Note: the PDK is modified. The flow below ran on IHP SG13G2 with a modified .lib file, in which the cells' delays, pin capacitances and power were randomly rescaled. The results are therefore not those of the original IHP SG13G2. The other PDK files (.lef, .gds, wire RC) are unchanged.

<file path="src/rtl/qam_symbol_scheduler_if.sv">
// Byte-source handshake and 16-QAM symbol output bundle
// for the QAM symbol scheduler.
interface qam_symbol_scheduler_if;
    logic [7:0] s_data;
    logic       s_valid;
    logic       s_last;
    logic       s_ready;
    logic [3:0] sym_nibble;
    logic       sym_valid;
    logic       tx_active;
    logic       underrun;

    modport slave (
        input  s_data, s_valid, s_last,
        output s_ready, sym_nibble, sym_valid, tx_active, underrun
    );

    modport master (
        output s_data, s_valid, s_last,
        input  s_ready, sym_nibble, sym_valid, tx_active, underrun
    );
endinterface

</file>
<file path="src/rtl/qam_symbol_scheduler.sv">
// Frames a byte stream into PREAMBLE/PAYLOAD/GUARD bursts of
// 4-bit symbols, each held SYM_DIV clocks, for a 16-QAM mapper.
module qam_symbol_scheduler #(
    parameter int unsigned SYM_DIV      = 4,
    parameter int unsigned PREAMBLE_LEN = 8,
    parameter int unsigned GUARD_LEN    = 2,
    parameter logic [3:0]  PRE_A        = 4'h0,
    parameter logic [3:0]  PRE_B        = 4'hF
) (
    input  logic                  clk,
    input  logic                  rst,
    qam_symbol_scheduler_if.slave bus
);
    localparam int unsigned CW = $clog2(SYM_DIV);
    localparam logic [CW-1:0] CNT_MAX  = CW'(SYM_DIV - 1);
    localparam logic [7:0]    PRE_LAST = 8'(PREAMBLE_LEN - 1);
    localparam logic [7:0]    GRD_LAST = 8'(GUARD_LEN - 1);

    typedef enum logic [1:0] {
        S_IDLE,
        S_PRE,
        S_PAY,
        S_GRD
    } state_e;

    state_e        state_q, state_d;
    logic [CW-1:0] cnt_q, cnt_d;
    logic [7:0]    idx_q, idx_d;
    logic          nib_sel_q, nib_sel_d;
    logic [7:0]    byte_q, byte_d;
    logic          last_q, last_d;
    logic [3:0]    nib_q, nib_d;
    logic          sv_q, sv_d;
    logic          tx_q, tx_d;
    logic          ur_q, ur_d;

    logic tick;
    logic fetch;

    assign tick = (cnt_q == CNT_MAX);

    // A byte is needed after the last preamble symbol and after
    // each low nibble of a byte that was not flagged last.
    assign fetch = tick &&
        ((state_q == S_PRE && idx_q == PRE_LAST) ||
         (state_q == S_PAY && !nib_sel_q && !last_q));

    assign bus.s_ready    = fetch;
    assign bus.sym_nibble = nib_q;
    assign bus.sym_valid  = sv_q;
    assign bus.tx_active  = tx_q;
    assign bus.underrun   = ur_q;

    always_comb begin
        state_d   = state_q;
        cnt_d     = (state_q == S_IDLE || tick) ? '0 : cnt_q + CW'(1);
        idx_d     = idx_q;
        nib_sel_d = nib_sel_q;
        byte_d    = byte_q;
        last_d    = last_q;
        nib_d     = nib_q;
        sv_d      = 1'b0;
        ur_d      = 1'b0;

        unique case (state_q)
            S_IDLE: begin
                if (bus.s_valid) begin
                    state_d = S_PRE;
                    idx_d   = '0;
                    nib_d   = PRE_A;
                    sv_d    = 1'b1;
                end
            end
            S_PRE: begin
                if (tick && !fetch) begin
                    idx_d = idx_q + 8'd1;
                    nib_d = idx_q[0] ? PRE_A : PRE_B;
                    sv_d  = 1'b1;
                end
            end
            S_PAY: begin
                if (tick && nib_sel_q) begin
                    nib_d     = byte_q[3:0];
                    nib_sel_d = 1'b0;
                    sv_d      = 1'b1;
                end else if (tick && last_q) begin
                    state_d = S_GRD;
                    idx_d   = '0;
                    nib_d   = '0;
                end
            end
            S_GRD: begin
                if (tick) begin
                    if (idx_q == GRD_LAST) begin
                        state_d = S_IDLE;
                        idx_d   = '0;
                    end else begin
                        idx_d = idx_q + 8'd1;
                    end
                end
            end
            default: state_d = S_IDLE;
        endcase

        // Missing byte at a fetch point aborts into the guard.
        if (fetch) begin
            if (bus.s_valid) begin
                byte_d    = bus.s_data;
                last_d    = bus.s_last;
                nib_d     = bus.s_data[7:4];
                nib_sel_d = 1'b1;
                state_d   = S_PAY;
                sv_d      = 1'b1;
            end else begin
                ur_d    = 1'b1;
                state_d = S_GRD;
                idx_d   = '0;
                nib_d   = '0;
            end
        end

        tx_d = (state_d == S_PRE) || (state_d == S_PAY);
    end

    always_ff @(posedge clk) begin
        if (rst) begin
            state_q   <= S_IDLE;
            cnt_q     <= '0;
            idx_q     <= '0;
            nib_sel_q <= 1'b0;
            byte_q    <= '0;
            last_q    <= 1'b0;
            nib_q     <= '0;
            sv_q      <= 1'b0;
            tx_q      <= 1'b0;
            ur_q      <= 1'b0;
        end else begin
            state_q   <= state_d;
            cnt_q     <= cnt_d;
            idx_q     <= idx_d;
            nib_sel_q <= nib_sel_d;
            byte_q    <= byte_d;
            last_q    <= last_d;
            nib_q     <= nib_d;
            sv_q      <= sv_d;
            tx_q      <= tx_d;
            ur_q      <= ur_d;
        end
    end
endmodule

</file>
<file path="src/flat_wrapper.sv">
// flat-port wrapper written by rule: the top's interface ports become plain ports
module qam_symbol_scheduler_flat 
#(
    parameter int unsigned SYM_DIV      = 4,
    parameter int unsigned PREAMBLE_LEN = 8,
    parameter int unsigned GUARD_LEN    = 2,
    parameter logic [3:0]  PRE_A        = 4'h0,
    parameter logic [3:0]  PRE_B        = 4'hF
)
  (clk, rst, bus_s_data, bus_s_valid, bus_s_last, bus_s_ready, bus_sym_nibble, bus_sym_valid, bus_tx_active, bus_underrun);
  qam_symbol_scheduler_if bus_i ();
  input  logic clk;
  input  logic rst;
  input wire logic [$bits(bus_i.s_data)-1:0] bus_s_data;
  input wire logic [$bits(bus_i.s_valid)-1:0] bus_s_valid;
  input wire logic [$bits(bus_i.s_last)-1:0] bus_s_last;
  output wire logic [$bits(bus_i.s_ready)-1:0] bus_s_ready;
  output wire logic [$bits(bus_i.sym_nibble)-1:0] bus_sym_nibble;
  output wire logic [$bits(bus_i.sym_valid)-1:0] bus_sym_valid;
  output wire logic [$bits(bus_i.tx_active)-1:0] bus_tx_active;
  output wire logic [$bits(bus_i.underrun)-1:0] bus_underrun;
  assign bus_i.s_data = bus_s_data;
  assign bus_i.s_valid = bus_s_valid;
  assign bus_i.s_last = bus_s_last;
  assign bus_s_ready = bus_i.s_ready;
  assign bus_sym_nibble = bus_i.sym_nibble;
  assign bus_sym_valid = bus_i.sym_valid;
  assign bus_tx_active = bus_i.tx_active;
  assign bus_underrun = bus_i.underrun;
  qam_symbol_scheduler #(.SYM_DIV(SYM_DIV), .PREAMBLE_LEN(PREAMBLE_LEN), .GUARD_LEN(GUARD_LEN), .PRE_A(PRE_A), .PRE_B(PRE_B)) u_core (.clk(clk), .rst(rst), .bus(bus_i));
endmodule
</file>
<file path="config.mk">
export PLATFORM = ihp-sg13g2
export DESIGN_NAME = qam_symbol_scheduler_flat
export DESIGN_NICKNAME = d
export VERILOG_FILES = /design/src/rtl/qam_symbol_scheduler_if.sv /design/src/rtl/qam_symbol_scheduler.sv /design/src/flat_wrapper.sv
export SDC_FILE = /design/constraint.sdc
export NUM_CORES = 1
export LEC_CHECK = 0
export BUFFER_PORTS_ARGS = -buffer_cell sg13g2_buf_2
export CAP_MARGIN = 5
export CORE_MARGIN = 30
export CORE_UTILIZATION = 55
export DETAILED_ROUTE_END_ITERATION = 6
export LIB_FILES = /design/modified/sg13g2_stdcell_typ_1p20V_25C.lib
export PLACE_DENSITY = 0.79
export SLEW_MARGIN = 30
export SYNTH_ARGS = -nofsm -noshare
export SYNTH_HDL_FRONTEND = slang
export SYNTH_SLANG_ARGS = --single-unit
</file>
<file path="constraint.sdc">
create_clock -name clk -period 1.5 [get_ports clk]
set_input_delay 0.225 -clock clk [delete_from_list [all_inputs] [get_ports clk]]
set_output_delay 0.225 -clock clk [all_outputs]
set_load 0.05 [all_outputs]
</file>
<file path="ihp-sg13g2_excerpts/config.mk">
# From ihp-sg13g2/config.mk (excerpt)
# The design's config.mk overrides what is set with ?=.
export DONT_USE_CELLS += \
sg13g2_lgcp_1 \
sg13g2_sighold \
sg13g2_slgcp_1 \
sg13g2_dfrbp_2
export IO_PLACER_V ?= Metal2
export IO_PLACER_H ?= Metal3
export CORE_MARGIN ?= 17.5
export PLACE_DENSITY ?= 0.65
export MIN_ROUTING_LAYER    ?= Metal2
export MAX_ROUTING_LAYER    ?= Metal5
</file>
<file path="ihp-sg13g2_excerpts/tech.lef">
# From ihp-sg13g2/lef/sg13g2_tech.lef (excerpt)
LAYER Metal2
  TYPE ROUTING ;
  DIRECTION VERTICAL ;
  PITCH 0.48 ;
  WIDTH 0.20 ;
END Metal2
LAYER Metal3
  TYPE ROUTING ;
  DIRECTION HORIZONTAL ;
  PITCH 0.42 ;
  WIDTH 0.20 ;
END Metal3
LAYER Metal4
  TYPE ROUTING ;
  DIRECTION VERTICAL ;
  PITCH 0.48 ;
  WIDTH 0.20 ;
END Metal4
LAYER Metal5
  TYPE ROUTING ;
  DIRECTION HORIZONTAL ;
  PITCH 0.42 ;
  WIDTH 0.20 ;
END Metal5
# From ihp-sg13g2/lef/sg13g2_stdcell.lef (excerpt)
SITE CoreSite
  CLASS CORE ;
  SIZE 0.48 BY 3.78 ;
END CoreSite
</file>
<file path="ihp-sg13g2_excerpts/setRC.tcl">
# From ihp-sg13g2/setRC.tcl (excerpt)
# Resistance in kohm and capacitance in pF, per um of wire. Final timing uses extracted values instead.
set_layer_rc -layer Metal2 -resistance 2.53519E-03 -capacitance 1.69121E-04
set_layer_rc -layer Metal3 -resistance 1.54329E-03 -capacitance 1.82832E-04
set_layer_rc -layer Metal4 -resistance 6.31424E-04 -capacitance 1.66454E-04
set_layer_rc -layer Metal5 -resistance 6.84051E-04 -capacitance 8.57431E-05
set_wire_rc -signal -resistance 2.07259E-03 -capacitance 1.73072E-04
set_wire_rc -clock -resistance 2.48603E-03 -capacitance 1.44812E-04
</file>
<file path="ihp-sg13g2_excerpts/modified/cells.lib">
/* modified .lib (not the original values) */
/* An excerpt, not the whole library; the values are the modified ones that the flow read. Cells:
   for some kinds of gate, the type with the most total area after synthesis (run 1). It also covers
   part of the worst setup path after synthesis (run 1). Delay tables are given for some arcs of
   that path, cut to the rows and columns near its slews and loads. Where several tables fit an
   arc's edges, the slowest sets its delay; tables that set no delay on this path are left out. The
   other tables are samples, cut to their first index points. Everything else is left out. */
/* /design/modified/sg13g2_stdcell_typ_1p20V_25C.lib (modified) */
library (sg13g2_stdcell_typ_1p20V_25C) {
  delay_model : table_lookup;
  capacitive_load_unit (1,pf);
  leakage_power_unit : "1pW";
  time_unit : "1ns";
  voltage_unit : "1V";
  nom_voltage : 1.2;
  power_lut_template (POWER_7x7ds1) {
    variable_1 : input_transition_time;
    variable_2 : total_output_net_capacitance;
  }
  lu_table_template (TIMING_DELAY_7x7ds1) {
    variable_1 : input_net_transition;
    variable_2 : total_output_net_capacitance;
  }
  power_lut_template (passive_POWER_7x1ds1) {
    variable_1 : input_transition_time;
  }
  cell (sg13g2_a21oi_1) {
    area : 9.072;
    pin (Y) {
      direction : "output";
      function : "!((A1*A2)+B1)";
      timing () {
        related_pin : "B1";
        timing_sense : negative_unate;
        timing_type : combinational;
        when : "(A1 * !A2)";
        cell_fall (TIMING_DELAY_7x7ds1) {
          index_1 ("0.0186, 0.0966");
          index_2 ("0.001, 0.0234");
          values ( \
            "0.0193672, 0.0646872", \
            "0.0383222, 0.104855" \
          );
        }
      }
    }
    pin (A1) {
      direction : "input";
      capacitance : 0.00412907;
      rise_capacitance : 0.00409071;
      fall_capacitance : 0.00416743;
    }
    pin (A2) {
      direction : "input";
      capacitance : 0.0041778;
      rise_capacitance : 0.00424127;
      fall_capacitance : 0.00411433;
    }
    pin (B1) {
      direction : "input";
      capacitance : 0.00394326;
      rise_capacitance : 0.00403986;
      fall_capacitance : 0.00384667;
    }
  }
  cell (sg13g2_a221oi_1) {
    area : 14.5152;
    cell_leakage_power : 157.856;
    pin (Y) {
      direction : "output";
      function : "!((A1*A2)+(B1*B2)+C1)";
      internal_power () {
        related_pin : "C1";
        rise_power (POWER_7x7ds1) {
          index_1 ("0.0186, 0.0966, 0.174");
          index_2 ("0.001, 0.0234, 0.039");
          values ( \
            "0.00303526, 0.00328974, 0.00329059", \
            "0.00291856, 0.0030951, 0.00312327", \
            "0.00302818, 0.00309914, 0.00307481" \
          );
        }
      }
    }
    pin (A1) {
      direction : "input";
      capacitance : 0.00406417;
      rise_capacitance : 0.00402951;
      fall_capacitance : 0.00409883;
    }
    pin (A2) {
      direction : "input";
      capacitance : 0.00411338;
      rise_capacitance : 0.00417954;
      fall_capacitance : 0.00404724;
    }
    pin (B1) {
      direction : "input";
      capacitance : 0.00400661;
      rise_capacitance : 0.00399521;
      fall_capacitance : 0.004018;
    }
    pin (B2) {
      direction : "input";
      capacitance : 0.00413821;
      rise_capacitance : 0.00422679;
      fall_capacitance : 0.00404964;
    }
    pin (C1) {
      direction : "input";
      capacitance : 0.00391258;
      rise_capacitance : 0.00401872;
      fall_capacitance : 0.00380645;
    }
  }
  cell (sg13g2_and2_1) {
    area : 9.072;
    cell_leakage_power : 152.747;
    pin (X) {
      direction : "output";
      function : "(A*B)";
    }
    pin (A) {
      direction : "input";
      capacitance : 0.00340703;
      rise_capacitance : 0.00340946;
      fall_capacitance : 0.00340459;
    }
    pin (B) {
      direction : "input";
      capacitance : 0.0033984;
      rise_capacitance : 0.00346993;
      fall_capacitance : 0.00332687;
    }
  }
  cell (sg13g2_and3_2) {
    area : 12.7008;
    pin (X) {
      direction : "output";
      function : "(A*B*C)";
      timing () {
        related_pin : "B";
        timing_sense : positive_unate;
        timing_type : combinational;
        cell_rise (TIMING_DELAY_7x7ds1) {
          index_1 ("0.0186, 0.0966");
          index_2 ("0.001, 0.0468");
          values ( \
            "0.136836, 0.23735", \
            "0.17355, 0.274512" \
          );
        }
      }
    }
    pin (A) {
      direction : "input";
      capacitance : 0.00342298;
      rise_capacitance : 0.00341798;
      fall_capacitance : 0.00342797;
    }
    pin (B) {
      direction : "input";
      capacitance : 0.00338211;
      rise_capacitance : 0.00344491;
      fall_capacitance : 0.0033193;
    }
    pin (C) {
      direction : "input";
      capacitance : 0.00338731;
      rise_capacitance : 0.00346519;
      fall_capacitance : 0.00330942;
    }
  }
  cell (sg13g2_buf_1) {
    area : 7.2576;
    cell_leakage_power : 115.833;
    pin (X) {
      direction : "output";
      function : "A";
    }
    pin (A) {
      direction : "input";
      capacitance : 0.00271607;
      rise_capacitance : 0.00275128;
      fall_capacitance : 0.00268086;
    }
  }
  cell (sg13g2_buf_2) {
    area : 9.072;
    pin (X) {
      direction : "output";
      function : "A";
      timing () {
        related_pin : "A";
        timing_sense : positive_unate;
        timing_type : combinational;
        cell_rise (TIMING_DELAY_7x7ds1) {
          index_1 ("0.0966, 0.174, 0.3294, 0.6408");
          index_2 ("0.001, 0.0468");
          values ( \
            "0.0907031, 0.159781", \
            "0.114201, 0.184716", \
            "0.148208, 0.222825", \
            "0.194909, 0.279117" \
          );
        }
      }
    }
    pin (A) {
      direction : "input";
      capacitance : 0.00314311;
      rise_capacitance : 0.0031956;
      fall_capacitance : 0.00309062;
    }
  }
  cell (sg13g2_dfrbpq_1) {
    area : 48.9888;
    cell_leakage_power : 806.615;
    pin (Q) {
      direction : "output";
      function : "IQ";
      timing () {
        related_pin : "CLK";
        timing_sense : non_unate;
        timing_type : rising_edge;
        cell_rise (TIMING_DELAY_7x7ds1) {
          index_1 ("0.0186, 0.0966");
          index_2 ("0.001, 0.0234, 0.039");
          values ( \
            "0.117234, 0.166167, 0.198654", \
            "0.145412, 0.194776, 0.227351" \
          );
        }
      }
    }
    pin (CLK) {
      direction : "input";
      capacitance : 0.00337901;
      rise_capacitance : 0.00362261;
      fall_capacitance : 0.00309481;
      internal_power () {
        rise_power (passive_POWER_7x1ds1) {
          index_1 ("0.0186, 0.0966");
          values ( \
            "0.00817463, 0.00788877" \
          );
        }
      }
    }
    pin (D) {
      direction : "input";
      capacitance : 0.00173194;
      rise_capacitance : 0.00171963;
      fall_capacitance : 0.00174426;
    }
    pin (RESET_B) {
      direction : "input";
      capacitance : 0.00620573;
      rise_capacitance : 0.00621784;
      fall_capacitance : 0.00619562;
    }
    ff (IQ,IQN) {
      clear : "RESET_B'";
      clocked_on : "CLK";
      next_state : "D";
    }
  }
  cell (sg13g2_inv_1) {
    area : 5.4432;
    cell_leakage_power : 63.0032;
    pin (Y) {
      direction : "output";
      function : "!(A)";
      timing () {
        related_pin : "A";
        timing_sense : negative_unate;
        timing_type : combinational;
        cell_rise (TIMING_DELAY_7x7ds1) {
          index_1 ("0.0186, 0.0966, 0.174");
          index_2 ("0.001, 0.0234, 0.039");
          values ( \
            "0.0195365, 0.0806521, 0.12173", \
            "0.0378417, 0.12101, 0.163725", \
            "0.0469863, 0.152978, 0.200675" \
          );
        }
      }
    }
    pin (A) {
      direction : "input";
      capacitance : 0.00306817;
      rise_capacitance : 0.00312354;
      fall_capacitance : 0.00301281;
    }
  }
  cell (sg13g2_nand2_1) {
    area : 7.2576;
    cell_leakage_power : 79.6207;
    pin (Y) {
      direction : "output";
      function : "!(A*B)";
    }
    pin (A) {
      direction : "input";
      capacitance : 0.00285707;
      rise_capacitance : 0.00289836;
      fall_capacitance : 0.00281578;
    }
    pin (B) {
      direction : "input";
      capacitance : 0.00294834;
      rise_capacitance : 0.00306507;
      fall_capacitance : 0.0028316;
    }
  }
  cell (sg13g2_nand3_1) {
    area : 9.072;
    pin (Y) {
      direction : "output";
      function : "!(A*B*C)";
      timing () {
        related_pin : "B";
        timing_sense : negative_unate;
        timing_type : combinational;
        cell_fall (TIMING_DELAY_7x7ds1) {
          index_1 ("0.0186, 0.0966, 0.174");
          index_2 ("0.001, 0.0234");
          values ( \
            "0.0415855, 0.147142", \
            "0.0618547, 0.173991", \
            "0.0752208, 0.198597" \
          );
        }
      }
    }
    pin (A) {
      direction : "input";
      capacitance : 0.00285097;
      rise_capacitance : 0.00288658;
      fall_capacitance : 0.00281536;
    }
    pin (B) {
      direction : "input";
      capacitance : 0.0029794;
      rise_capacitance : 0.00308376;
      fall_capacitance : 0.00287503;
    }
    pin (C) {
      direction : "input";
      capacitance : 0.00294938;
      rise_capacitance : 0.00306925;
      fall_capacitance : 0.00282951;
    }
  }
  cell (sg13g2_nor3_1) {
    area : 9.072;
    cell_leakage_power : 116.003;
    pin (Y) {
      direction : "output";
      function : "!(A+B+C)";
      internal_power () {
        related_pin : "C";
        rise_power (POWER_7x7ds1) {
          index_1 ("0.0186, 0.0966");
          index_2 ("0.001, 0.0234, 0.039");
          values ( \
            "0.00363882, 0.00403909, 0.00403121", \
            "0.00347346, 0.00377629, 0.00379477" \
          );
        }
      }
    }
    pin (A) {
      direction : "input";
      capacitance : 0.00358307;
      rise_capacitance : 0.00353445;
      fall_capacitance : 0.00363167;
    }
    pin (B) {
      direction : "input";
      capacitance : 0.00359649;
      rise_capacitance : 0.00358505;
      fall_capacitance : 0.00360794;
    }
    pin (C) {
      direction : "input";
      capacitance : 0.00344952;
      rise_capacitance : 0.00354165;
      fall_capacitance : 0.00335739;
    }
  }
  cell (sg13g2_nor4_2) {
    area : 21.7728;
    pin (Y) {
      direction : "output";
      function : "!(A+B+C+D)";
      timing () {
        related_pin : "D";
        timing_sense : negative_unate;
        timing_type : combinational;
        cell_rise (TIMING_DELAY_7x7ds1) {
          index_1 ("0.0186, 0.0966");
          index_2 ("0.001, 0.0468");
          values ( \
            "0.0498127, 0.271931", \
            "0.0692298, 0.292425" \
          );
        }
      }
    }
    pin (A) {
      direction : "input";
      capacitance : 0.00685307;
      rise_capacitance : 0.0067739;
      fall_capacitance : 0.00693223;
    }
    pin (B) {
      direction : "input";
      capacitance : 0.00680342;
      rise_capacitance : 0.00678277;
      fall_capacitance : 0.00682405;
    }
    pin (C) {
      direction : "input";
      capacitance : 0.00674975;
      rise_capacitance : 0.00678318;
      fall_capacitance : 0.00671632;
    }
    pin (D) {
      direction : "input";
      capacitance : 0.00658542;
      rise_capacitance : 0.00680523;
      fall_capacitance : 0.00636562;
    }
  }
  cell (sg13g2_o21ai_1) {
    area : 9.072;
    cell_leakage_power : 245.682;
    pin (Y) {
      direction : "output";
      function : "!((A1+A2)*B1)";
      timing () {
        related_pin : "A1";
        timing_sense : negative_unate;
        timing_type : combinational;
        cell_rise (TIMING_DELAY_7x7ds1) {
          index_1 ("0.0186, 0.0966");
          index_2 ("0.0234, 0.039, 0.0648");
          values ( \
            "0.270589, 0.400491, 0.614702", \
            "0.309799, 0.440043, 0.654557" \
          );
        }
      }
    }
    pin (A1) {
      direction : "input";
      capacitance : 0.00394471;
      rise_capacitance : 0.00405309;
      fall_capacitance : 0.00383634;
    }
    pin (A2) {
      direction : "input";
      capacitance : 0.0039085;
      rise_capacitance : 0.00412722;
      fall_capacitance : 0.00368978;
    }
    pin (B1) {
      direction : "input";
      capacitance : 0.00375527;
      rise_capacitance : 0.00386056;
      fall_capacitance : 0.00364998;
    }
  }
  cell (sg13g2_or2_1) {
    area : 9.072;
    cell_leakage_power : 164.3;
    pin (X) {
      direction : "output";
      function : "(A+B)";
      timing () {
        related_pin : "A";
        timing_sense : positive_unate;
        timing_type : combinational;
        cell_rise (TIMING_DELAY_7x7ds1) {
          index_1 ("0.0186, 0.0966");
          index_2 ("0.001, 0.0234, 0.039");
          values ( \
            "0.079477, 0.172501, 0.233741", \
            "0.131878, 0.225639, 0.286955" \
          );
        }
      }
    }
    pin (A) {
      direction : "input";
      capacitance : 0.00291312;
      rise_capacitance : 0.00290197;
      fall_capacitance : 0.00292426;
    }
    pin (B) {
      direction : "input";
      capacitance : 0.0027106;
      rise_capacitance : 0.00277177;
      fall_capacitance : 0.00264942;
    }
  }
  cell (sg13g2_tiehi) {
    area : 7.2576;
    cell_leakage_power : 109.745;
    pin (L_HI) {
      direction : "output";
      function : "1";
    }
  }
  cell (sg13g2_xnor2_1) {
    area : 14.5152;
    cell_leakage_power : 185.029;
    pin (Y) {
      direction : "output";
      function : "!(A^B)";
      timing () {
        related_pin : "A";
        timing_sense : non_unate;
        timing_type : combinational;
        cell_rise (TIMING_DELAY_7x7ds1) {
          index_1 ("0.0186, 0.0966");
          index_2 ("0.001, 0.0234");
          values ( \
            "0.0446048, 0.15286", \
            "0.067189, 0.179238" \
          );
        }
      }
    }
    pin (A) {
      direction : "input";
      capacitance : 0.00528448;
      rise_capacitance : 0.00531568;
      fall_capacitance : 0.00525328;
    }
    pin (B) {
      direction : "input";
      capacitance : 0.00478301;
      rise_capacitance : 0.00480303;
      fall_capacitance : 0.00476299;
    }
  }
}
</file>
(results with the modified .lib)
* Word-level counts from Yosys, hierarchy flattened
Index checks and enable logic that the tools add are counted.
** Word-level totals
- Logic and storage cells :: 79
- Output and inout bits :: 8
- Register bits :: 25
- Input port bits :: 12
** Operators by class
- Reductions and logical operators :: 19
- Equality and inequality tests :: 11
- Bitwise gates (word level) :: 1
- Multiplexer cells :: 36
- Add/subtract/negate cells :: 2
** Operator list (number)
- $mux W8 :: 8
- $pmux W8 S4 :: 1
- $mux W4 :: 7
- $mux W2 :: 6
- $pmux W4 S3 :: 1
- $mux W1 :: 11
- $add A8 B1 Y8 const B :: 1
- $eq A2 B2 Y1 const B :: 4
- $eq A8 B1 Y1 const B :: 1
- $eq A8 B3 Y1 const B :: 1
- $logic_and A1 B1 Y1 :: 7
- $ne A3 B2 Y1 const B :: 2
- $pmux W2 S3 :: 1
- $eq A2 B1 Y1 const B :: 2
- $ne A4 B3 Y1 const B :: 1
- $reduce_and A4 Y1 :: 1
- $reduce_bool A4 Y1 :: 1
- $reduce_or A2 Y1 :: 2
- $logic_not A1 Y1 :: 3
- $logic_or A1 B1 Y1 :: 3
- $pmux W1 S3 :: 1
- $add A2 B1 Y2 const B :: 1
- $logic_not A2 Y1 :: 1
- $reduce_and A2 Y1 :: 1
- $not A1 Y1 :: 1

* Longest topological paths before layout
Gate-level depths: netlist (run 1).
- Depth after elaboration :: 11
- Gate-level depth with buffers :: 7
- Mapped depth without buffers :: 5

* Worst setup path before layout (run 1)
Ideal clock, no wire load.
- Path type :: flip-flop to flip-flop
- From :: register u_core.idx_q[0]
- To :: register u_core.tx_q, in the netlist u_core.bus.tx_active
- Setup slack :: 0.324 ns
- Data arrival time :: 1.078 ns
- Required time :: 1.402 ns
- Cell stages (with the launch flop) :: 7
- Buffers on the path :: 1
- Clock period less this slack :: 1.176 ns
- Setup time :: 0.098 ns
- Cell sequence :: dfrbpq_1 and3_2 nand3_1 o21ai_1 buf_2 a21oi_1 nor4_2
** Between the ends
- Longest elaborated chain between the ends :: 7
- Elaborated cells between the ends (all ways) :: 12
- Those cells by class :: 4 x eq/ne; 4 x mux; 4 x reduce/logical
** Ends and longest elaborated chain
- start, declared :: RTL line qam_symbol_scheduler.sv:28 : logic [7:0] idx_q, idx_d;
- start signal, assigned :: RTL line qam_symbol_scheduler.sv:140 : idx_q <= idx_d;
- $eq A8 B1 Y1 or $eq A8 B3 Y1 (tied branches) :: RTL line qam_symbol_scheduler.sv:94, qam_symbol_scheduler.sv:45
- $mux W2 or $logic_and A1 B1 Y1 (tied branches) :: RTL line qam_symbol_scheduler.sv:94, qam_symbol_scheduler.sv:45
- $mux W2 or $logic_or A1 B1 Y1 (tied branches) :: RTL line qam_symbol_scheduler.sv:93, qam_symbol_scheduler.sv:45
- $pmux W2 S3 or $logic_and A1 B1 Y1 (tied branches) :: RTL line qam_symbol_scheduler.sv:65, qam_symbol_scheduler.sv:44
- $mux W2 * :: RTL line qam_symbol_scheduler.sv:106 : if (fetch) begin
- $eq A2 B1 Y1 or $eq A2 B2 Y1 (tied branches) :: RTL line qam_symbol_scheduler.sv:122 : tx_d = (state_d == S_PRE) || (state_d == S_PAY);
- $logic_or A1 B1 Y1 * :: RTL line qam_symbol_scheduler.sv:122
- end signal, assigned :: RTL line qam_symbol_scheduler.sv:146 : tx_q <= tx_d;
- end, declared :: RTL line qam_symbol_scheduler.sv:34 : logic tx_q, tx_d;
Every way passes the cells marked *; elsewhere a longest branch is shown, timed or not.
A chain may end at the register's enable or synchronous reset.

* Worst setup path after layout (run 1)
- From :: register u_core.idx_q[2]
- To :: output bus_s_ready
** Between the ends
- Longest elaborated chain between the ends :: 4
** Ends and longest elaborated chain
- $eq A8 B3 Y1 :: RTL line qam_symbol_scheduler.sv:45 : ((state_q == S_PRE && idx_q == PRE_LAST) ||
- $logic_and A1 B1 Y1 :: RTL line qam_symbol_scheduler.sv:45
- $logic_or A1 B1 Y1 :: RTL line qam_symbol_scheduler.sv:45
- $logic_and A1 B1 Y1 :: RTL line qam_symbol_scheduler.sv:44 : assign fetch = tick &&
- end, declared :: RTL line flat_wrapper.sv:17 : output wire logic [$bits(bus_i.s_ready)-1:0] bus_s_ready;
No other way between the ends.

* Cells and area after synthesis (run 1), for the excerpt's cell types
** Instances and area
- dfrbpq_1 :: number 25, total area 1224.7 µm²
- a221oi_1 :: number 13, total area 188.7 µm²
- a21oi_1 :: number 20, total area 181.4 µm²
- nor3_1 :: number 20, total area 181.4 µm²
- o21ai_1 :: number 10, total area 90.7 µm²
- nand2_1 :: number 12, total area 87.1 µm²
- nand3_1 :: number 8, total area 72.6 µm²
- inv_1 :: number 11, total area 59.9 µm²
- and2_1 :: number 6, total area 54.4 µm²
- buf_1 :: number 5, total area 36.3 µm²
- nor4_2 :: number 1, total area 21.8 µm²
- buf_2 :: number 2, total area 18.1 µm²
- xnor2_1 :: number 1, total area 14.5 µm²
- and3_2 :: number 1, total area 12.7 µm²
- or2_1 :: number 1, total area 9.1 µm²
- tiehi :: number 1, total area 7.3 µm²
- other types (8) :: number 36, total area 351.9 µm²
- total :: number 173, total area 2612.7 µm²

* Cell delays on the worst setup path before layout (run 1)
Ideal clock, no wire load.
** Launch
- Path type :: flip-flop to flip-flop
- Clock arrival at the launching flip-flop :: 0.0000 ns
** Arc by arc
- dfrbpq_1 :: arc CLK to Q, edges rise to rise, input slew 0.0000 ns, fanout 7, load capacitance 0.0236 pF, cell delay 0.1598 ns, arrival at the output 0.1598 ns
- and3_2 :: arc B to X, edges rise to rise, input slew 0.0779 ns, fanout 7, load capacitance 0.0219 pF, cell delay 0.2108 ns, arrival at the output 0.3706 ns
- nand3_1 :: arc B to Y, edges rise to fall, input slew 0.0794 ns, fanout 2, load capacitance 0.0079 pF, cell delay 0.0917 ns, arrival at the output 0.4623 ns
- o21ai_1 :: arc A1 to Y, edges fall to rise, input slew 0.0735 ns, fanout 7, load capacitance 0.0244 pF, cell delay 0.3066 ns, arrival at the output 0.7689 ns
- buf_2 :: arc A to X, edges rise to rise, input slew 0.3289 ns, fanout 10, load capacitance 0.0292 pF, cell delay 0.1941 ns, arrival at the output 0.9630 ns
- a21oi_1 :: arc B1 to Y, edges rise to fall, input slew 0.0756 ns, fanout 1, load capacitance 0.0064 pF, cell delay 0.0478 ns, arrival at the output 1.0108 ns
- nor4_2 :: arc D to Y, edges fall to rise, input slew 0.0747 ns, fanout 1, load capacitance 0.0017 pF, cell delay 0.0673 ns, arrival at the output 1.0781 ns
** At the end point
- Data arrival time :: 1.0781 ns
- Required time :: 1.4019 ns
- Setup slack :: 0.3239 ns

(results with the modified .lib)
==> flow_summary_export.csv, run 1 <==
group,metric,value,unit
cells_and_area,syn2layout_area_growth,17.3,%
detailed_routing,vias_per_cell,6.40,
floorplanning,row_count,18,
logic_synthesis,yosysWarnings,1,
detailed_routing,detail-route-antenna-nets,0,
timing,setup_tns,0,ns
cells_and_area,ff_latch_area,1220,sq um
floorplanning,fp.dieW,129,microns
grt,grt_antenna_before_repair,0,
floorplanning,initial_utilization,55.9,%
timing,period_share,94.2,%
clock_network,clock_latency,0.22,ns
worst_setup_path,worstSetupPathType,"reg2out",
detailed_routing,wl_per_cell,23.5,microns
power_and_ir_drop,finalPower,1.03,mW
timing,maxSlewHeadroom,84.1,%
clock_network,root_buffer,"buf_2",
floorplanning,io_pins,20,
grt,grt_util_all_layers,4.73,%
logic_synthesis,synthCells,173,
logic_synthesis,synth_xor_area_share,0.556,%
detailed_routing,vias,1465,
clock_network,cts_buffers,5,
min_path,hp-class,"in2reg",
cells_and_area,multiInputGateArea,1270,sq um
timing,timing.fmax,707,MHz
logic_synthesis,syn_area,2610,sq um
grt,globalRoute.totalOverflow,0,
detailed_routing,drtIter0Drc,129,
clock_network,clkSinkCount,25,
floorplanning,die-height,129,microns
logic_synthesis,synth-compound-area-share,19.4,%
detailed_routing,drt_wl_total,5390,microns
run,drv_cap,0,
grt,grt_pass1_vias,1395,
grt,grt_first_pass_wirelength,8670,microns
timing,finalMaxSlewViolations,0,
clock_network,h-tree-depth,2,
logic_synthesis,synthSimpleGateAreaFrac,28.5,%
clock_network,cts_resized,0,
clock_network,tritoncts,"done",
clock_network,ctsHoldBuffers,0,
logic_synthesis,yosysTopAreaCell,"dfrbpq_1",
cells_and_area,layout_commonest_cell,"buf_2",
grt,grt_max_degree,9,
logic_synthesis,synth_comb_area_leader,"simple AND/OR/NAND/NOR gates",
worst_setup_path,cp-end-kind,"primary output",
worst_setup_path,cp.required,1.27,ns
power_and_ir_drop,leakage,190,nW
timing,setup_viol,0,
placement,port_buffers,19,
timing,drv_fanout,0,
cells_and_area,final_core_util,65.6,%
floorplanning,tap_cells,0,
floorplanning,dieArea,16600,sq um
logic_synthesis,synth-seq-cells,25,
logic_synthesis,synth.avg_cell_area,15.1,sq um
logic_synthesis,synth.distinct_cells,24,
logic_synthesis,yosysSeqAreaShare,46.9,%
cells_and_area,nNetsFinal,240,
power_and_ir_drop,power_density,336,nW/um^2
placement,hpwl,4290,microns
worst_setup_path,worstPathMaxFanout,7,
worst_setup_path,startpoint_type,"flip-flop",
timing,tightest_slew,0.399,ns
logic_synthesis,ys_top_cells_by_area,"dfrbpq_1 (47%), a221oi_1 (7.2%), a21oi_1 (6.9%)",
floorplanning,core-area,4670,sq um
timing,fin_crit,1.41,ns
power_and_ir_drop,ir_worst_vdd,4.38,mV
clock_network,path_clk_slew,0.09,ns
clock_network,cts_setup_buffers,0,
worst_setup_path,critPathArrivalTime,1.19,ns
clock_network,clockBufferDepth,2,
timing,skew,0.0103,ns
cells_and_area,final_cell_mix,"buf_2 (27), dfrbpq_1 (25), tiehi (25)",
run_status,outcome,"finished clean",
placement,globalplace.congestion,0.509,
logic_synthesis,synth_top_area_share,46.9,%
logic_synthesis,synthMuxAreaShare,0,%
cells_and_area,drive_above_1_share,13.1,%
detailed_routing,drc,0,
timing,rsz0062_at_grt,"no",
cells_and_area,nFillCells,248,
detailed_routing,first_pass_iters,4,
timing,hold_viol,0,
cells_and_area,diodes,0,
metal layers:
layer	share of wire, %	vias to the layer above	routed length, microns	track usage [%]
Metal5	0	-	0	0
Metal2	52	644	2780	12.8
Metal4	7.3	0	392	0
Metal1	-	744	-	-
Metal3	41	77	2210	6.83
registers in the layout (all words and copies together), names as in the netlist:
| signal | cells |
|---|---|
| u_core.bus.sym_valid | 1 |
| u_core.byte_q | 4 |
| u_core.last_q | 1 |
| u_core.bus.underrun | 1 |
| u_core.state_q | 2 |
| u_core.nib_sel_q | 1 |
| u_core.bus.tx_active | 1 |
| u_core.idx_q | 8 |
| u_core.bus.sym_nibble | 4 |
| u_core.cnt_q | 2 |
path summary, 6_finish.rpt:
kind	cells past startpoint	slack (ns)	end	startpoint
setup / recovery	4	0.09	bus_s_ready	u_core.idx_q[2]
hold / removal	3	0.15	u_core.last_q	bus_s_last
setup reg to reg	6	0.17	u_core.bus.sym_nibble[0]	u_core.idx_q[2]
hold reg to reg	2	0.26	u_core.byte_q[3]	u_core.byte_q[3]
synth_stat cells, drive strengths merged:
| master | number |
|---|---|
| nand2b | 8 |
| nand4 | 6 |
| nor2b | 1 |
| nand2 | 12 |
| a21o | 2 |
| or2 | 1 |
| xnor2 | 1 |
| nor3 | 20 |
| nor4 | 6 |
| inv | 11 |
| a22oi | 2 |
| o21ai | 10 |
| buf | 7 |
| nand3 | 8 |
| a21oi | 20 |
| tiehi | 1 |
| nor2 | 9 |
| dfrbpq | 25 |
| and3 | 4 |
| a221oi | 13 |
| and2 | 6 |
where the power goes:
part / internal (mW) / switching (mW)
Sequential: 0.670 / 0.00730
Combinational: 0.0278 / 0.0674
Clock: 0.0925 / 0.164
metrics by stage:
step                cells  setup slack, ns  area (sq um)  hold slack, ns
global route          229           0.0319          3060           0.120
floorplan             197            0.324          2790           0.218
detailed placement    221            0.208          2990           0.240
global placement      221            0.232          2990           0.236
finish                229           0.0864          3060           0.146
CTS                   229           0.0383          3060           0.138
cell type report:
| class | instances | share of cell area [%] |
|---|---|---|
| multi-input combinational | 129 | 41.3 |
| sequential | 25 | 40.0 |
| timing repair buffer | 31 | 8.47 |
| tie | 25 | 5.92 |
| clock buffer | 8 | 2.37 |
| inverter | 11 | 1.95 |
worst max-delay path, cell delays in order, from the launching register on:
cell and delay (ns):
dfrbpq_1 0.20, and3_2 0.24, and3_2 0.25, a21o_1 0.13
buf_2 0.14
cell families after synthesis:
| kind of cell | Yosys count |
|---|---|
| AO/OA/AOI/OAI | 47 |
| XOR/XNOR | 1 |
| buffers and inverters | 18 |
| flip-flops | 25 |
| other | 1 |
| AND/OR/NAND/NOR | 81 |
Power figures use the tool's default switching activity.
==> run 2, diff against run 1 <==
--- a/config.mk
+++ b/config.mk
@@ -11,6 +11,7 @@
 export CORE_UTILIZATION = 55
 export DETAILED_ROUTE_END_ITERATION = 6
 export LIB_FILES = /design/modified/sg13g2_stdcell_typ_1p20V_25C.lib
+export MAX_ROUTING_LAYER = Metal4
 export PLACE_DENSITY = 0.79
 export SLEW_MARGIN = 30
 export SYNTH_ARGS = -nofsm -noshare
(results with the modified .lib)
==> flow_summary_export.csv, run 2 (synthesis results as in run 1) <==
group,metric,value,unit
min_path,hp-class,"in2reg",
detailed_routing,drc,0,
clock_network,root_buffer,"buf_2",
clock_network,cts_buffers,5,
timing,skew,0.0102,ns
timing,timing.fmax,710,MHz
min_path,hold_depth,3,
detailed_routing,first_pass_iters,4,
floorplanning,fp.dieW,129,microns
timing,maxSlewHeadroom,83.7,%
detailed_routing,drtIter0Drc,128,
clock_network,clockBufferDepth,2,
timing,finalMaxSlewViolations,0,
cells_and_area,final_cell_mix,"buf_2 (27), dfrbpq_1 (25), tiehi (25)",
cells_and_area,largest_register_ffs,8,
worst_setup_path,startpoint_type,"flip-flop",
cells_and_area,largest_register,"u_core.idx_q",
clock_network,clock_latency,0.22,ns
cells_and_area,nNetsFinal,240,
clock_network,h-tree-depth,2,
worst_setup_path,crit_cells,4,
cells_and_area,syn2layout_area_growth,17.3,%
timing,drv_fanout,0,
floorplanning,row_count,18,
power_and_ir_drop,p_comb_share,9.3,%
cells_and_area,final_core_util,65.6,%
floorplanning,initial_utilization,55.9,%
power_and_ir_drop,p_switching,0.239,mW
detailed_routing,detail-route-antenna-nets,0,
detailed_routing,vias_per_cell,6.49,
floorplanning,die-height,129,microns
timing,period_share,93.8,%
timing,hold_viol,0,
worst_setup_path,cpPeakStageDelay,0.25,ns
worst_setup_path,crit_top_cell,"and3_2",
worst_setup_path,worstPathMaxFanout,7,
power_and_ir_drop,p_seq_share,65.7,%
grt,grt_util_all_layers,6.57,%
clock_network,path_clk_slew,0.09,ns
power_and_ir_drop,ir_worst_vdd,4.41,mV
cells_and_area,final_area,3060,sq um
cells_and_area,drive_above_1_share,13.1,%
power_and_ir_drop,leakage,190,nW
grt,grt_antenna_before_repair,0,
detailed_routing,vias,1486,
grt,grt_first_pass_wirelength,8690,microns
floorplanning,tap_cells,0,
cells_and_area,layout_commonest_cell,"buf_2",
grt,globalRoute.totalOverflow,0,
power_and_ir_drop,power_density,336,nW/um^2
clock_network,ctsHoldBuffers,0,
worst_setup_path,cp-end-kind,"primary output",
placement,globalplace.congestion,0.630,
timing,tightest_slew,0.409,ns
power_and_ir_drop,power.internal,0.790,mW
timing,holdWs,0.150,ns
timing,fin_crit,1.41,ns
worst_setup_path,critPathArrivalTime,1.18,ns
cells_and_area,diodes,0,
worst_setup_path,cp.required,1.27,ns
floorplanning,core-area,4670,sq um
floorplanning,io_pins,20,
run,drv_cap,0,
clock_network,tritoncts,"done",
floorplanning,dieArea,16600,sq um
run_status,outcome,"finished clean",
worst_setup_path,reg2reg_depth,5,
timing,rsz0062_at_grt,"no",
grt,grt_max_degree,9,
worst_setup_path,cpMaxStageDelayCell,"and3_2",
worst_setup_path,path_cells,"and3_2 > and3_2 > a21o_1 > buf_2",
worst_setup_path,crit_family,"simple AND/OR/NAND/NOR gates",
power_and_ir_drop,swShare,23.3,%
detailed_routing,drt_wl_total,5390,microns
placement,port_buffers,19,
grt,grt_pass1_vias,1392,
power_and_ir_drop,p_clk_share,25.0,%
timing,setup_tns,0,ns
placement,place_area,2990,sq um
placement,hpwl,4290,microns
detailed_routing,wl_per_cell,23.5,microns
worst_setup_path,cp_num_buf_inv,1,
clock_network,clkSinkCount,25,
worst_setup_path,worstSetupPathType,"reg2out",
timing,setup_viol,0,
[run 2: cell counts in the layout (fill, tap and decap cells not counted)]
No cell type changed its count.
[run 2: final cells by class]
class	count	area, sq um
fill	248	1610
multi-input combinational	129	1270
sequential	25	1220
timing repair buffer	31	259
tie	25	181
clock buffer	8	72.6
inverter	11	59.9
[run 2: final timing paths]
kind / startpoint / slack [ns] / end
hold / removal: bus_s_data[3] / 0.15 / u_core.byte_q[3]
setup / recovery: u_core.idx_q[2] / 0.09 / bus_s_ready
setup reg to reg: u_core.idx_q[2] / 0.17 / u_core.idx_q[2]
hold reg to reg: u_core.byte_q[2] / 0.26 / u_core.byte_q[2]
[run 2: stage by stage]
step | worst slack [ns] | instances | power, mW
6_report | 0.0924 | 229 | 1.03
3_5_place_dp | 0.208 | 221 | 0.786
4_1_cts | 0.0383 | 229 | 1.04
2_1_floorplan | 0.324 | 197 | 0.754
3_3_place_gp | 0.232 | 221 | 0.784
5_1_grt | 0.0322 | 229 | 1.07
[run 2: worst reg2reg max path: stages, from the launching register on]
cell      delay [ns]
dfrbpq_1        0.20
and3_2          0.24
nand3_1         0.11
a221oi_1        0.37
o21ai_1         0.17
o21ai_1         0.14
[run 2: timing repair]
action | in CTS | in global routing
setup buffers | 0 | 0
gates resized for setup | 0 | 1
setup endpoints to repair | 0 | 1
[run 2: layer usage]
layer   global-route usage, %  routed length (microns)
Metal5                      -                        0
Metal4                      0                      401
Metal3                   6.83                     2240
Metal2                   12.8                     2750
[run 2: power groups by stage]
stage	sequential [mW]	combinational, mW	clock (mW)
after floorplan	0.706	0.0473	0
after global placement	0.692	0.0922	0
after detailed placement	0.693	0.0935	0
after CTS	0.677	0.0938	0.265
after global routing	0.676	0.104	0.286
final	0.677	0.0954	0.257
==> run 3, diff against run 2 <==
--- a/config.mk
+++ b/config.mk
@@ -9,10 +9,12 @@
 export CAP_MARGIN = 5
 export CORE_MARGIN = 30
 export CORE_UTILIZATION = 55
+export CTS_CLUSTER_DIAMETER = 100
 export DETAILED_ROUTE_END_ITERATION = 6
 export LIB_FILES = /design/modified/sg13g2_stdcell_typ_1p20V_25C.lib
 export MAX_ROUTING_LAYER = Metal4
 export PLACE_DENSITY = 0.79
+export RECOVER_POWER = 50
 export SLEW_MARGIN = 30
 export SYNTH_ARGS = -nofsm -noshare
 export SYNTH_HDL_FRONTEND = slang
(results with the modified .lib)
==> flow_summary_export.csv, run 3 (synthesis results as in run 1) <==
group,metric,value,unit
run_status,outcome,"finished clean",
timing,timing.fmax,709,MHz
worst_setup_path,cpPeakStageDelay,0.25,ns
min_path,hold_depth,3,
clock_network,cts_setup_buffers,0,
min_path,hp-class,"in2reg",
timing,hold_viol,0,
detailed_routing,drtIter0Drc,135,
detailed_routing,metal3_length,2270,microns
cells_and_area,diodes,0,
grt,grt_pass1_vias,1392,
floorplanning,row_count,18,
worst_setup_path,path_cells,"and3_2 > and3_2 > a21o_1 > buf_2",
worst_setup_path,crit_top_cell,"and3_2",
power_and_ir_drop,p_comb_share,9.0,%
worst_setup_path,cp.required,1.27,ns
detailed_routing,drc,0,
run,drv_cap,0,
timing,rsz0062_at_grt,"no",
power_and_ir_drop,p_clk_share,25.1,%
grt,globalRoute.totalOverflow,0,
power_and_ir_drop,p_switching,0.240,mW
cells_and_area,largest_register_ffs,8,
detailed_routing,wl_metal4,383,microns
power_and_ir_drop,swShare,23.3,%
power_and_ir_drop,power.internal,0.788,mW
clock_network,clkSinkCount,25,
timing,tightest_slew,0.411,ns
floorplanning,dieArea,16600,sq um
cells_and_area,final_area,3040,sq um
detailed_routing,detail-route-antenna-nets,0,
placement,port_buffers,19,
detailed_routing,first_pass_iters,4,
clock_network,cts_buffers,5,
floorplanning,io_pins,20,
cells_and_area,drive_above_1_share,9.61,%
timing,period_share,94.1,%
grt,grt_first_pass_wirelength,8690,microns
placement,place_area,2990,sq um
worst_setup_path,worstSetupPathType,"reg2out",
worst_setup_path,startpoint_type,"flip-flop",
worst_setup_path,cp-end-kind,"primary output",
floorplanning,core-area,4670,sq um
detailed_routing,wl_per_cell,23.5,microns
clock_network,clockBufferDepth,2,
worst_setup_path,ff2ff_setup_slack,0.17,ns
timing,fin_crit,1.41,ns
grt,grt_util_all_layers,6.57,%
timing,drv_fanout,0,
detailed_routing,vias_per_cell,6.55,
cells_and_area,largest_register,"u_core.idx_q",
worst_setup_path,cp_num_buf_inv,1,
clock_network,tritoncts,"done",
floorplanning,fp.dieW,129,microns
detailed_routing,wl_metal2,2740,microns
timing,maxSlewHeadroom,83.6,%
worst_setup_path,reg2reg_depth,5,
cells_and_area,nFillCells,252,
cells_and_area,multiInputGateArea,1260,sq um
timing,skew,0.00675,ns
power_and_ir_drop,power_density,338,nW/um^2
grt,grt_max_degree,9,
cells_and_area,final_cell_mix,"dfrbpq_1 (25), tiehi (25), nor3_1 (20), a21oi_1 (20), buf_2 (20)",
detailed_routing,vias,1501,
clock_network,root_buffer,"buf_2",
worst_setup_path,worstPathMaxFanout,7,
placement,globalplace.congestion,0.630,
timing,setup_viol,0,
grt,grt_antenna_before_repair,0,
cells_and_area,syn2layout_area_growth,16.4,%
detailed_routing,drt_wl_total,5390,microns
power_and_ir_drop,leakage,191,nW
power_and_ir_drop,ir_worst_vdd,4.42,mV
floorplanning,die-height,129,microns
placement,hpwl,4290,microns
floorplanning,tap_cells,0,
worst_setup_path,cpMaxStageDelayCell,"and3_2",
clock_network,h-tree-depth,2,
worst_setup_path,critPathArrivalTime,1.19,ns
timing,finalMaxSlewViolations,0,
worst_setup_path,crit_family,"simple AND/OR/NAND/NOR gates",
timing,setup_tns,0,ns
cells_and_area,ff_latch_area,1220,sq um
worst_setup_path,crit_cells,4,
floorplanning,initial_utilization,55.9,%
clock_network,path_clk_slew,0.08,ns
power_and_ir_drop,p_seq_share,65.9,%
clock_network,clock_latency,0.22,ns
cells_and_area,nNetsFinal,240,
[run 3: tightest hold or removal path, delay by kind of cell]
| family | cells | cell delay, ns |
|---|---|---|
| and+or+nand+nor | 1 | 0.03 |
| AOI/OAI and AO/OA | 1 | 0.04 |
| buffers and inverters | 1 | 0.05 |
[run 3: worst paths after layout]
path | endpoint | startpoint
setup / recovery | bus_s_ready | u_core.idx_q[2]
hold / removal | u_core.byte_q[3] | bus_s_data[3]
hold reg to reg | u_core.byte_q[2] | u_core.byte_q[2]
setup reg to reg | u_core.idx_q[2] | u_core.idx_q[2]
[run 3: stage by stage]
stage / hold slack (ns) / setup WS [ns] / power, mW / util, % / cells
after floorplan: 0.218 / 0.324 / 0.754 / - / 197
after global routing: 0.120 / 0.0322 / 1.06 / 65.1 / 229
after global placement: 0.236 / 0.232 / 0.784 / 64.1 / 221
after CTS: 0.138 / 0.0383 / 1.04 / 65.6 / 229
final: 0.144 / 0.0889 / 1.03 / 65.1 / 229
after detailed placement: 0.240 / 0.208 / 0.786 / 64.1 / 221
[run 3: power by group through the flow]
stage	clock [mW]	combinational (mW)	sequential (mW)
final	0.258	0.0927	0.677
after global routing	0.286	0.101	0.676
after CTS	0.265	0.0938	0.677
after detailed placement	0	0.0935	0.693
after global placement	0	0.0922	0.692
after floorplan	0	0.0473	0.706
[run 3: per-layer routing]
layer   global-route usage, %  vias up  part of all wire [%]
Metal4                      0        0                   7.1
Metal3                   6.83       84                    42
Metal1                      -      744                     -
Metal5                      -        -                     0
Metal2                   12.8      673                    51
[run 3: layout make-up]
type,count,area share [%]
timing repair buffer,31,8.11
multi-input combinational,129,41.3
sequential,25,40.3
clock buffer,8,2.39
inverter,11,1.97
tie,25,5.97
[run 3: timing repair]
item / 4_1_cts / 5_1_grt
hold buffers: 0 / 0
resized for setup: 0 / 1
endpoints found under the setup margin: 0 / 1
